$ cat config.mk
export PLATFORM = asap7
export DESIGN_NAME = cute_fetch
export DESIGN_NICKNAME = d
export VERILOG_FILES = /design/src/rtl/cute_fetch_pkg.sv /design/src/rtl/cute_fetch_pc.sv /design/src/rtl/cute_fetch.sv
export SDC_FILE = /design/constraint.sdc
export NUM_CORES = 1
export LEC_CHECK = 0
export BUFFER_PORTS_ARGS = -buffer_cell BUFx2_ASAP7_75t_R
export CORE_AREA = 1 1 6.8 7
export CORNER = TC
export DETAILED_ROUTE_END_ITERATION = 16
export DIE_AREA = 0 0 7.8 8
export GPL_ROUTABILITY_DRIVEN = 0
export MAX_ROUTING_LAYER = M5
export PLACE_DENSITY = 0.74
export SETUP_SLACK_MARGIN = 10.0
export SLEW_MARGIN = 25
export SYNTH_ARGS = -nofsm -noshare
export SYNTH_HDL_FRONTEND = slang
export SYNTH_SLANG_ARGS = --single-unit
export TNS_END_PERCENT = 5
$ cat constraint.sdc
# times in ps, capacitances in fF
create_clock -name clk -period 275 [get_ports clk]
set_clock_uncertainty 15 [all_clocks]
set_input_delay 27.5 -clock clk [delete_from_list [all_inputs] [get_ports clk]]
set_output_delay 27.5 -clock clk [all_outputs]
set_load 2 [all_outputs]
$ cat src/rtl/cute_fetch_pkg.sv
// Shared types and default sizes for the cute instruction-fetch block.
// Optional prefetch in cute_fetch is enabled by defining CUTE_FETCH_PREFETCH_EN.
package cute_fetch_pkg;

   localparam int AW_DEF        = 6;
   localparam int DW_DEF        = 9;
   localparam int MEM_DEPTH_DEF = 10;

   typedef enum logic [2:0] {
      IDLE  = 3'd0,
      FETCH = 3'd1,
      ISSUE = 3'd2,
      EXEC  = 3'd3,
      FAULT = 3'd4
   } state_t;

endpackage

$ cat src/rtl/cute_fetch_pc.sv
// Program counter for cute_fetch: modulo-MEM_DEPTH increment, branch load with
// range check, and the sticky fault flag raised by an out-of-range branch.
module cute_fetch_pc
   import cute_fetch_pkg::*;
#(
   parameter int AW        = AW_DEF,
   parameter int MEM_DEPTH = MEM_DEPTH_DEF
) (
   input  logic          clk,
   input  logic          Resetn,
   input  logic          inc,
   input  logic          load,
   input  logic [AW-1:0] target,
   output logic [AW-1:0] pc,
   output logic [AW-1:0] pc_inc,
   output logic          target_bad,
   output logic          fault
);

   localparam int            AW1     = AW + 1;
   localparam logic [AW-1:0] PC_LAST = AW'(MEM_DEPTH - 1);
   localparam logic [AW:0]   DEPTH   = AW1'(MEM_DEPTH);

   // Wrap at MEM_DEPTH, not at 2**AW.
   assign pc_inc     = (pc == PC_LAST) ? '0 : pc + AW'(1);
   assign target_bad = ({1'b0, target} >= DEPTH);

   always_ff @(posedge clk) begin
      if (!Resetn) begin
         pc    <= '0;
         fault <= 1'b0;
      end else begin
         if (load && !target_bad)
            pc <= target;
         else if (inc)
            pc <= pc_inc;
         if (load && target_bad)
            fault <= 1'b1;
      end
   end

endmodule

$ cat src/rtl/cute_fetch.sv
// Instruction-fetch requester for the cute core: req/ack reads from instruction
// memory, one-cycle Run strobe per word. Define CUTE_FETCH_PREFETCH_EN for a one-entry prefetch.
module cute_fetch
   import cute_fetch_pkg::*;
#(
   parameter int AW        = AW_DEF,
   parameter int DW        = DW_DEF,
   parameter int MEM_DEPTH = MEM_DEPTH_DEF
) (
   input  logic          clk,
   input  logic          Resetn,
   input  logic          start,
   input  logic          stop,
   output logic          mem_req,
   output logic [AW-1:0] mem_addr,
   input  logic          mem_ack,
   input  logic [DW-1:0] mem_rdata,
   output logic [DW-1:0] DIN,
   output logic          Run,
   input  logic          done,
   input  logic          jmp,
   input  logic [AW-1:0] jmp_target,
   output logic [AW-1:0] pc,
   output logic          fault
);

   state_t        state, state_nxt;
   logic          exec_done, seq_done, jmp_done;
   logic          fetch_take, fetch_gate;
   logic          pf_req, seq_hit;
   logic [AW-1:0] pc_inc;
   logic          target_bad;

   assign exec_done = (state == EXEC) && done;
   assign jmp_done  = exec_done && jmp;
   assign seq_done  = exec_done && !jmp;

`ifdef CUTE_FETCH_PREFETCH_EN
   logic          pf_valid, pf_drain, pf_ack;
   logic [DW-1:0] pf_buf;

   assign pf_req     = (state == EXEC) && !pf_valid;
   assign pf_ack     = pf_req && mem_ack;
   assign seq_hit    = seq_done && !stop && (pf_valid || pf_ack);
   // Hold off a new FETCH request until a stale prefetch ack has been swallowed.
   assign fetch_gate = !pf_drain;
`else
   assign pf_req     = 1'b0;
   assign seq_hit    = 1'b0;
   assign fetch_gate = 1'b1;
`endif

   assign fetch_take = (state == FETCH) && mem_ack && fetch_gate;

   cute_fetch_pc #(
      .AW        (AW),
      .MEM_DEPTH (MEM_DEPTH)
   ) u_pc (
      .clk        (clk),
      .Resetn     (Resetn),
      .inc        (seq_done),
      .load       (jmp_done),
      .target     (jmp_target),
      .pc         (pc),
      .pc_inc     (pc_inc),
      .target_bad (target_bad),
      .fault      (fault)
   );

   always_ff @(posedge clk) begin
      if (!Resetn)
         state <= IDLE;
      else
         state <= state_nxt;
   end

   always_comb begin
      state_nxt = state;
      unique case (state)
         IDLE:  if (start) state_nxt = FETCH;
         FETCH: if (fetch_take) state_nxt = ISSUE;
         ISSUE: state_nxt = EXEC;
         EXEC: begin
            if (done) begin
               if (jmp && target_bad)
                  state_nxt = FAULT;
               else if (stop)
                  state_nxt = IDLE;
               else if (seq_hit)
                  state_nxt = ISSUE;
               else
                  state_nxt = FETCH;
            end
         end
         FAULT: state_nxt = FAULT;
         default: state_nxt = IDLE;
      endcase
   end

   always_comb begin
      mem_req  = 1'b0;
      mem_addr = pc;
      Run      = 1'b0;
      unique case (state)
         FETCH: mem_req = fetch_gate;
         ISSUE: Run = 1'b1;
         EXEC: begin
            mem_req = pf_req;
            if (pf_req)
               mem_addr = pc_inc;
         end
         default: ;
      endcase
   end

   always_ff @(posedge clk) begin
      if (!Resetn)
         DIN <= '0;
      else if (fetch_take)
         DIN <= mem_rdata;
`ifdef CUTE_FETCH_PREFETCH_EN
      else if (seq_hit)
         DIN <= pf_valid ? pf_buf : mem_rdata;
`endif
   end

`ifdef CUTE_FETCH_PREFETCH_EN
   always_ff @(posedge clk) begin
      if (!Resetn) begin
         pf_valid <= 1'b0;
         pf_drain <= 1'b0;
      end else begin
         if (exec_done)
            pf_valid <= 1'b0;
         else if (pf_ack)
            pf_valid <= 1'b1;
         // A sequential step keeps the same address on the bus, so only other exits must drain.
         if (pf_drain && mem_ack)
            pf_drain <= 1'b0;
         else if (exec_done && pf_req && !mem_ack && !(seq_done && !stop))
            pf_drain <= 1'b1;
      end
   end

   always_ff @(posedge clk) begin
      if (pf_ack)
         pf_buf <= mem_rdata;
   end
`endif

endmodule

==> flow_summary.json, run 1 <==
{
  "critPathMaxStageDelay_ps": 81,
  "dr_wl_m4_microns": 27,
  "pre_cts_ws_ps": 27.5,
  "wl_per_cell_microns": 1.37,
  "drt_iter0_markers": 19,
  "clk_pin_slew_worst_paths_ps": 35,
  "rows": 21,
  "cts-buffers-inserted": 3,
  "postLayoutCellArea_sq_um": 19.7,
  "cts_max_level": 1,
  "wl_m2_microns": 119,
  "clock_path_buffers": 2,
  "gr-total-overflow": 0,
  "final_util": 0.606,
  "die_w_microns": 7.80,
  "slowest_stage": "DFFHQNx1",
  "ys_ff_latch": 19,
  "ir_drop_mv": 5.67,
  "r2r-start": "state[1]",
  "cts-resized-gates": 0,
  "vias": 1227,
  "grt_pass1_wl_microns": 483,
  "power_density_nw_per_um2": 9410,
  "p_int_uw": 136,
  "coreArea_sq_um": 32.5,
  "dr.pass1.iters": 2,
  "pwr-share-seq": 0.502,
  "layout_commonest_cell": "BUFx2",
  "switchingPower_uw": 48.6,
  "netlist_area_sq_um": 14.6,
  "drt-total-wl_microns": 297,
  "syn-instance-count": 123,
  "io_pins": 46,
  "grt.busiest_layer": "M2",
  "yosysWarnings": 1,
  "finalWorstSetupSlack_ps": 21.7,
  "dp_hpwl_microns": 231,
  "cp_top_family": "simple AND/OR/NAND/NOR gates",
  "fin_cells": 217,
  "cp_cell_sequence": "OR4x1 > OR2x2 > AO21x1 > AO32x1",
  "maxCapViolCount": 0,
  "syn-num-nets": 145,
  "grt.total_usage": 0.0775,
  "ys_types": 24,
  "setup_violations": 0,
  "min_period_ps": 253,
  "cts-root-buf": "BUFx2",
  "p_sw_frac": 0.263,
  "portBuffers": 45,
  "grt_use_m3": 0.105,
  "p_leak_nw": 18.0,
  "worstSetupPathType": "flip-flop to flip-flop",
  "worstSetupStartpointType": "flip-flop",
  "insertedDiodeCount": 0,
  "dieArea_sq_um": 62.4,
  "critPathBufInv": 0,
  "drc": 0,
  "relSlewSlack": 0.797,
  "use_m2": 0.135,
  "power_uw": 185,
  "r2r_setup_slack_ps": 22,
  "reg2reg_depth": 4,
  "wl_m3_microns": 130,
  "whs_ps": 0.988,
  "hold_class": "input port to flip-flop",
  "clock_latency_ps": 47,
  "max_freq_mhz": 3950,
  "synth.avg_cell_area_sq_um": 0.119,
  "holdPathStages": 3,
  "cts_tree": "built",
  "seq_area_frac_synth": 0.379,
  "nets": 198,
  "grt_util_m4": 0.0142,
  "area_delta_synth_final_pct": 34.5,
  "crit_path_end_kind": "flip-flop",
  "final_cell_mix": "BUFx2 (58), INVx1 (23), DFFHQNx1 (19)",
  "cp.required_ps": 306,
  "outcome": "complete, no violations",
  "dp_cells": 203,
  "setup_tns_ps": 0,
  "grt_max_degree": 20,
  "finalCritPeriodShare": 0.921,
  "hold_violations": 0,
  "slew_violations": 0,
  "holdPathEnd": "u_pc.pc[2]",
  "crit_fanout": 9,
  "initial_core_util": 0.450,
  "cp.arrival_ps": 284,
  "clock_sink_count": 19,
  "power_frac_clock": 0.285,
  "detail-route-antenna-nets": 0,
  "rsz0062_at_grt": "no",
  "tightest_slew_ps": 65.1,
  "grt_pass1_vias": 1185,
  "die_y_microns": 8,
  "p_comb_frac": 0.214,
  "r2r-end": "u_pc.pc[2]",
  "holdCritStartpoint": "jmp_target[2]",
  "vias_per_cell": 5.65,
  "placed_area_sq_um": 18.5,
  "layout-drive-gt1-share": 0.486
}
[timing repair]
item | CTS | global route
hold buffers | 10 | 0
setup buffers | 0 | 0
endpoints found under the hold margin | 10 | 0
[how the worst max path moves through the flow]
stage	cells past startpoint	endpoint	from	slack, ps
floorplan	6	u_pc.pc[2]	state[2]	29
global placement	4	u_pc.pc[2]	state[1]	31
detailed placement	4	u_pc.pc[2]	state[1]	27
CTS	4	u_pc.pc[2]	state[1]	21
global route	3	mem_req	state[0]	14
finish	4	u_pc.pc[2]	state[1]	22
[power groups by stage]
stage               combinational [mW]  sequential [mW]  clock [mW]
finish                          0.0395           0.0928      0.0526
global route                    0.0414           0.0932      0.0552
CTS                             0.0398           0.0928      0.0529
detailed placement              0.0372           0.0965           0
global placement                0.0369           0.0965           0
floorplan                       0.0265           0.0956           0
[state kept, by name, indices dropped and copies added, names as in the netlist]
signal and flops:
u_pc.fault 1, state 3, u_pc.pc 6, DIN 9
[synth_stat cells]
cell type / n / area [sq um]
DFFHQNx1: 19 / 5.54
AND4x1: 5 / 0.510
AND3x1: 5 / 0.437
AO221x1: 1 / 0.146
AOI21x1: 2 / 0.233
INVx1: 23 / 1.01
BUFx6f: 2 / 0.292
BUFx3: 1 / 0.0875
OA211x2: 12 / 1.40
OAI21x1: 1 / 0.117
NAND2x1: 14 / 1.22
OR4x1: 2 / 0.204
OA21x2: 6 / 0.612
OR5x1: 1 / 0.117
AND2x2: 1 / 0.0875
NOR3x1: 1 / 0.160
AO21x1: 3 / 0.262
AO32x1: 2 / 0.233
AOI211x1: 1 / 0.175
OR3x1: 7 / 0.612
OR2x2: 3 / 0.262
NOR2x1: 2 / 0.175
BUFx2: 8 / 0.583
AO22x1: 1 / 0.131
[worst reg2reg max path: cells and delay by family (launching register included)]
kind	cells	stage delay (ps)
AO/OA/AOI/OAI	2	64
flip-flops	1	81
AND/OR/NAND/NOR	2	92
[logic make-up after synthesis]
group	share of synthesized area
flip-flops	0.379
AO/OA/AOI/OAI	0.227
AND/OR/NAND/NOR	0.259
buffers and inverters	0.135
[metal layers]
metal,up-vias,part of all wire
M1,517,-
M2,622,0.40
M3,69,0.44
M4,19,0.091
M5,0,0.067
M6,0,0
M7,-,0
[area by class of cell]
cell class | count | area, sq um
clock buffer | 4 | 0.423
multi-input combinational | 70 | 7.10
timing repair buffer | 59 | 4.36
tap | 42 | 1.22
fill | 184 | 12.8
inverter | 23 | 1.01
sequential | 19 | 5.54
No activity file was read; power rests on OpenSTA's default activity.
==> run 2, diff against run 1 <==
--- a/config.mk
+++ b/config.mk
@@ -6,13 +6,13 @@
 export NUM_CORES = 1
 export LEC_CHECK = 0
 export BUFFER_PORTS_ARGS = -buffer_cell BUFx2_ASAP7_75t_R
-export CORE_AREA = 1 1 6.8 7
+export CORE_AREA = 1 1 7.2 6.8
 export CORNER = TC
 export DETAILED_ROUTE_END_ITERATION = 16
-export DIE_AREA = 0 0 7.8 8
+export DIE_AREA = 0 0 8.2 7.8
 export GPL_ROUTABILITY_DRIVEN = 0
 export MAX_ROUTING_LAYER = M5
-export PLACE_DENSITY = 0.74
+export PLACE_DENSITY = 0.72
 export SETUP_SLACK_MARGIN = 10.0
 export SLEW_MARGIN = 25
 export SYNTH_ARGS = -nofsm -noshare
==> run 2 against run 1 <==
- flip-flop and latch count did not move
- first-iteration DRC count rose by 21%
- global-route usage rose by 0.61 points
- worst setup slack improved by 5.1 ps
- final cell count did not move
- utilization fell by 4.2 points
- combinational power rose by 2%
- critical path depth fell by 1
- largest power group unchanged
==> flow_summary.json, run 2 (synthesis results as in run 1) <==
{
  "outcome": "complete, no violations",
  "insertedDiodeCount": 0,
  "p_leak_nw": 18.1,
  "slew_violations": 0,
  "slowest_stage": "DFFHQNx1",
  "grt.total_usage": 0.0836,
  "drc": 0,
  "wl_m2_microns": 131,
  "die_w_microns": 8.20,
  "power_density_nw_per_um2": 9400,
  "grt_pass1_vias": 1278,
  "layout_commonest_cell": "BUFx2",
  "r2r_setup_slack_ps": 29,
  "clock_sink_count": 19,
  "clock_latency_ps": 46,
  "cts_max_level": 1,
  "cts-root-buf": "BUFx2",
  "ir_drop_mv": 2.53,
  "worstSetupStartpointType": "flip-flop",
  "hold_violations": 0,
  "cts-buffers-inserted": 3,
  "vias": 1243,
  "fin_cells": 217,
  "tightest_slew_ps": 59.6,
  "power_uw": 185,
  "gr-total-overflow": 0,
  "initial_core_util": 0.419,
  "drt_iter0_markers": 23,
  "largest_reg_flops": 9,
  "dp_hpwl_microns": 245,
  "relSlewSlack": 0.814,
  "crit_fanout": 7,
  "min_period_ps": 248,
  "portBuffers": 45,
  "detail-route-antenna-nets": 0,
  "layout-drive-gt1-share": 0.486,
  "wl_m3_microns": 138,
  "area_delta_synth_final_pct": 34.6,
  "cp_cell_sequence": "INVx1 > AND3x1 > BUFx2",
  "cts_tree": "built",
  "wl_per_cell_microns": 1.46,
  "grt_max_degree": 20,
  "clk_pin_slew_worst_paths_ps": 34,
  "cp.arrival_ps": 206,
  "rsz0062_at_grt": "no",
  "hold_class": "input port to flip-flop",
  "vias_per_cell": 5.73,
  "die_y_microns": 7.80,
  "cp_top_family": "flip-flops",
  "dr.pass1.iters": 3,
  "critPathMaxStageDelay_ps": 75,
  "max_freq_mhz": 4030,
  "cp.required_ps": 233,
  "final_cell_mix": "BUFx2 (57), INVx1 (23), DFFHQNx1 (19)",
  "cts-resized-gates": 0,
  "reg_top3": "DIN (9), u_pc.pc (6), state (3)",
  "crit_path_end_kind": "output pin",
  "io_pins": 46,
  "largest_register": "DIN",
  "dr_wl_m4_microns": 32,
  "rows": 21,
  "drt-total-wl_microns": 316,
  "dp_cells": 204,
  "setup_tns_ps": 0,
  "setup_violations": 0,
  "nets": 198,
  "critPathBufInv": 2,
  "finalCritPeriodShare": 0.903,
  "maxCapViolCount": 0,
  "grt_pass1_wl_microns": 536,
  "coreArea_sq_um": 34.9,
  "worstSetupPathType": "flip-flop to output pin",
  "dieArea_sq_um": 64.0,
  "clock_path_buffers": 2,
  "whs_ps": 1.88
}
## run 2: timing repair
action | in CTS | in global routing
hold buffers | 9 | 0
setup buffers | 0 | 0
endpoints found under the hold margin | 9 | 0
## run 2: per-layer routing
metal	global-route usage	part of all wire	vias up
M6	-	0	0
M3	0.125	0.44	91
M2	0.144	0.41	617
M4	0.0226	0.10	18
M5	0.0217	0.044	0
M1	-	-	517
M7	-	0	-
## run 2: final timing paths
path | start | endpoint | depth (start not counted)
hold reg to reg | u_pc.pc[3] | u_pc.pc[3] | 1
setup reg to reg | state[0] | u_pc.pc[2] | 4
setup / recovery | state[0] | mem_req | 3
hold / removal | jmp_target[2] | u_pc.pc[2] | 3
## run 2: power breakdown
part | total (mW) | switching (mW) | internal [mW]
registers | 0.0925 | 0.00414 | 0.0884
clock network | 0.0520 | 0.0255 | 0.0265
logic | 0.0403 | 0.0186 | 0.0217
## run 2: cell type report
class                   instances  area (sq um)
well taps                      42          1.22
flip-flops and latches         19          5.54
repair buffers                 59          4.37
clock buffers                   4         0.423
fillers                       200          15.2
multi-input cells              70          7.10
inverters                      23          1.01
## run 2: worst register-to-register path, stage delays in order (launching register included)
cell,delay [ps]
DFFHQNx1,75
OR4x1,50
OR2x2,40
AO21x1,32
AO32x1,33
## run 2: per-stage QoR
| stage | util | cell area (sq um) | setup WS (ps) |
|---|---|---|---|
| after floorplan | - | 14.6 | 29.1 |
| after global placement | 0.533 | 18.6 | 37.4 |
| after detailed placement | 0.533 | 18.6 | 34.1 |
| after CTS | 0.563 | 19.7 | 27.2 |
| after global routing | 0.563 | 19.7 | 18.8 |
| final | 0.563 | 19.7 | 26.8 |
==> run 3, diff against run 2 <==
==> constraint.sdc (replaced) <==
# times in ps, capacitances in fF
create_clock -name clk -period 250 [get_ports clk]
set_clock_uncertainty 15 [all_clocks]
set_input_delay 25 -clock clk [delete_from_list [all_inputs] [get_ports clk]]
set_output_delay 25 -clock clk [all_outputs]
set_load 2 [all_outputs]
==> run 3 against run 2 <==
- non-clock buffer count increased by 9
- worst hold slack improved by 0.80 ps
- flip-flop and latch count unchanged
- count of clock-buffer cells in the layout unchanged
- critical path depth increased by 1
- critical path type unchanged
- highest routed layer unchanged
==> flow_summary.json, run 3 (synthesis results as in run 1) <==
{
  "outcome": "complete, no violations",
  "drt-total-wl_microns": 335,
  "clock_sink_count": 19,
  "cp.arrival_ps": 197,
  "cp.required_ps": 210,
  "drt_iter0_markers": 29,
  "r2r-end": "DIN[2]",
  "drc": 0,
  "area_delta_synth_final_pct": 40.1,
  "vias_per_cell": 5.82,
  "pwr-share-seq": 0.513,
  "setup_tns_ps": 0,
  "rows": 21,
  "whs_ps": 2.69,
  "insertedDiodeCount": 0,
  "cts_max_level": 1,
  "grt.total_usage": 0.0832,
  "grt_pass1_wl_microns": 534,
  "holdPathEnd": "u_pc.pc[2]",
  "grt_max_degree": 20,
  "slew_violations": 0,
  "relSlewSlack": 0.811,
  "detail-route-antenna-nets": 0,
  "r2r-start": "state[1]",
  "cts_tree": "built",
  "power_frac_clock": 0.219,
  "layout-drive-gt1-share": 0.511,
  "dp_hpwl_microns": 246,
  "power_uw": 197,
  "cpMostUsedCell": "BUFx3",
  "slowest_stage": "DFFHQNx1",
  "p_leak_nw": 19.5,
  "cp_cell_sequence": "INVx1 > BUFx3 > AND3x1 > BUFx3",
  "grt_pass1_vias": 1280,
  "gr-total-overflow": 0,
  "clk_pin_slew_worst_paths_ps": 32,
  "critPathMaxStageDelay_ps": 67,
  "worstSetupStartpointType": "flip-flop",
  "postLayoutCellArea_sq_um": 20.5,
  "layout_commonest_cell": "BUFx2",
  "critPathBufInv": 3,
  "cts-root-buf": "BUFx2",
  "holdPathStages": 3,
  "p_sw_frac": 0.273,
  "cts-buffers-inserted": 3,
  "ir_drop_mv": 2.53,
  "reg_top3": "DIN (9), u_pc.pc (6), state (3)",
  "die_y_microns": 7.80,
  "p_comb_frac": 0.267,
  "power_density_nw_per_um2": 9630,
  "largest_register": "DIN",
  "clock_path_buffers": 2,
  "io_pins": 46,
  "cp_top_family": "flip-flops",
  "holdCritStartpoint": "jmp_target[2]",
  "worstSetupPathType": "flip-flop to output pin",
  "nets": 207,
  "hold_class": "input port to flip-flop",
  "r2r_setup_slack_ps": 17,
  "initial_core_util": 0.419,
  "maxCapViolCount": 0,
  "rsz0062_at_grt": "yes",
  "dr.pass1.iters": 4,
  "final_cell_mix": "BUFx2 (58), INVx1 (23), DFFHQNx1 (19)",
  "reg2reg_depth": 6,
  "dp_cells": 207,
  "wl_per_cell_microns": 1.48,
  "hold_violations": 0,
  "tightest_slew_ps": 60.5,
  "die_w_microns": 8.20,
  "p_int_uw": 143,
  "placed_area_sq_um": 18.9,
  "portBuffers": 45,
  "finalCritPeriodShare": 0.949,
  "vias": 1316,
  "crit_fanout": 4,
  "dieArea_sq_um": 64.0,
  "switchingPower_uw": 53.9,
  "fin_cells": 226,
  "min_period_ps": 237,
  "coreArea_sq_um": 34.9,
  "max_freq_mhz": 4210,
  "largest_reg_flops": 9,
  "clock_latency_ps": 45,
  "crit_path_end_kind": "output pin",
  "setup_violations": 0
}
==> run 3: stage by stage <==
stage / setup WS [ps] / util
CTS: 9.74 / 0.579
floorplan: 4.10 / -
global route: 6.37 / 0.586
detailed placement: 11.2 / 0.542
global placement: 14.6 / 0.542
finish: 12.7 / 0.586
==> run 3: layer usage <==
metal	global-route usage	vias to the layer above	routed length [microns]	share of wire
M7	-	-	0	0
M6	-	0	0	0
M5	0.0175	0	11	0.033
M4	0.0245	18	33	0.099
M3	0.131	89	156	0.47
M2	0.137	674	133	0.40
M1	-	535	-	-
==> run 3: timing repair <==
item,CTS,global route
pin swaps,0,0
endpoints found under the setup margin,2,3
endpoints found under the hold margin,10,0
hold buffers,10,0
gates resized for setup,0,2
setup buffers,3,2
==> run 3: worst max-delay path by stage <==
stage / start / to / slack (ps) / cells past startpoint
after floorplan: state[2] / u_pc.pc[2] / 4 / 6
after global placement: state[1] / u_pc.pc[2] / 15 / 4
after detailed placement: state[1] / u_pc.pc[2] / 11 / 4
after CTS: state[0] / mem_req / 10 / 4
after global routing: state[0] / mem_req / 6 / 4
final: state[0] / mem_req / 13 / 4
==> run 3: power groups by stage <==
stage / clock network (mW) / registers (mW) / logic [mW]
floorplan: 0 / 0.105 / 0.0292
global placement: 0 / 0.105 / 0.0442
detailed placement: 0 / 0.106 / 0.0447
CTS: 0.0438 / 0.101 / 0.0502
global route: 0.0460 / 0.101 / 0.0550
finish: 0.0432 / 0.101 / 0.0527
==> run 3: area by class of cell <==
class                   count  area, sq um
repair buffers             68         5.22
well taps                  42         1.22
flip-flops and latches     19         5.54
multi-input cells          70         7.19
inverters                  23         1.01
fillers                   186         14.4
clock buffers               4        0.292
==> run 3: worst reg2reg max path: stages (launching register included) <==
cell	delay (ps)
DFFHQNx1	67
BUFx3	25
NAND2x1	11
OR3x1	33
BUFx6f	27
NAND2x1	17
OA211x2	27
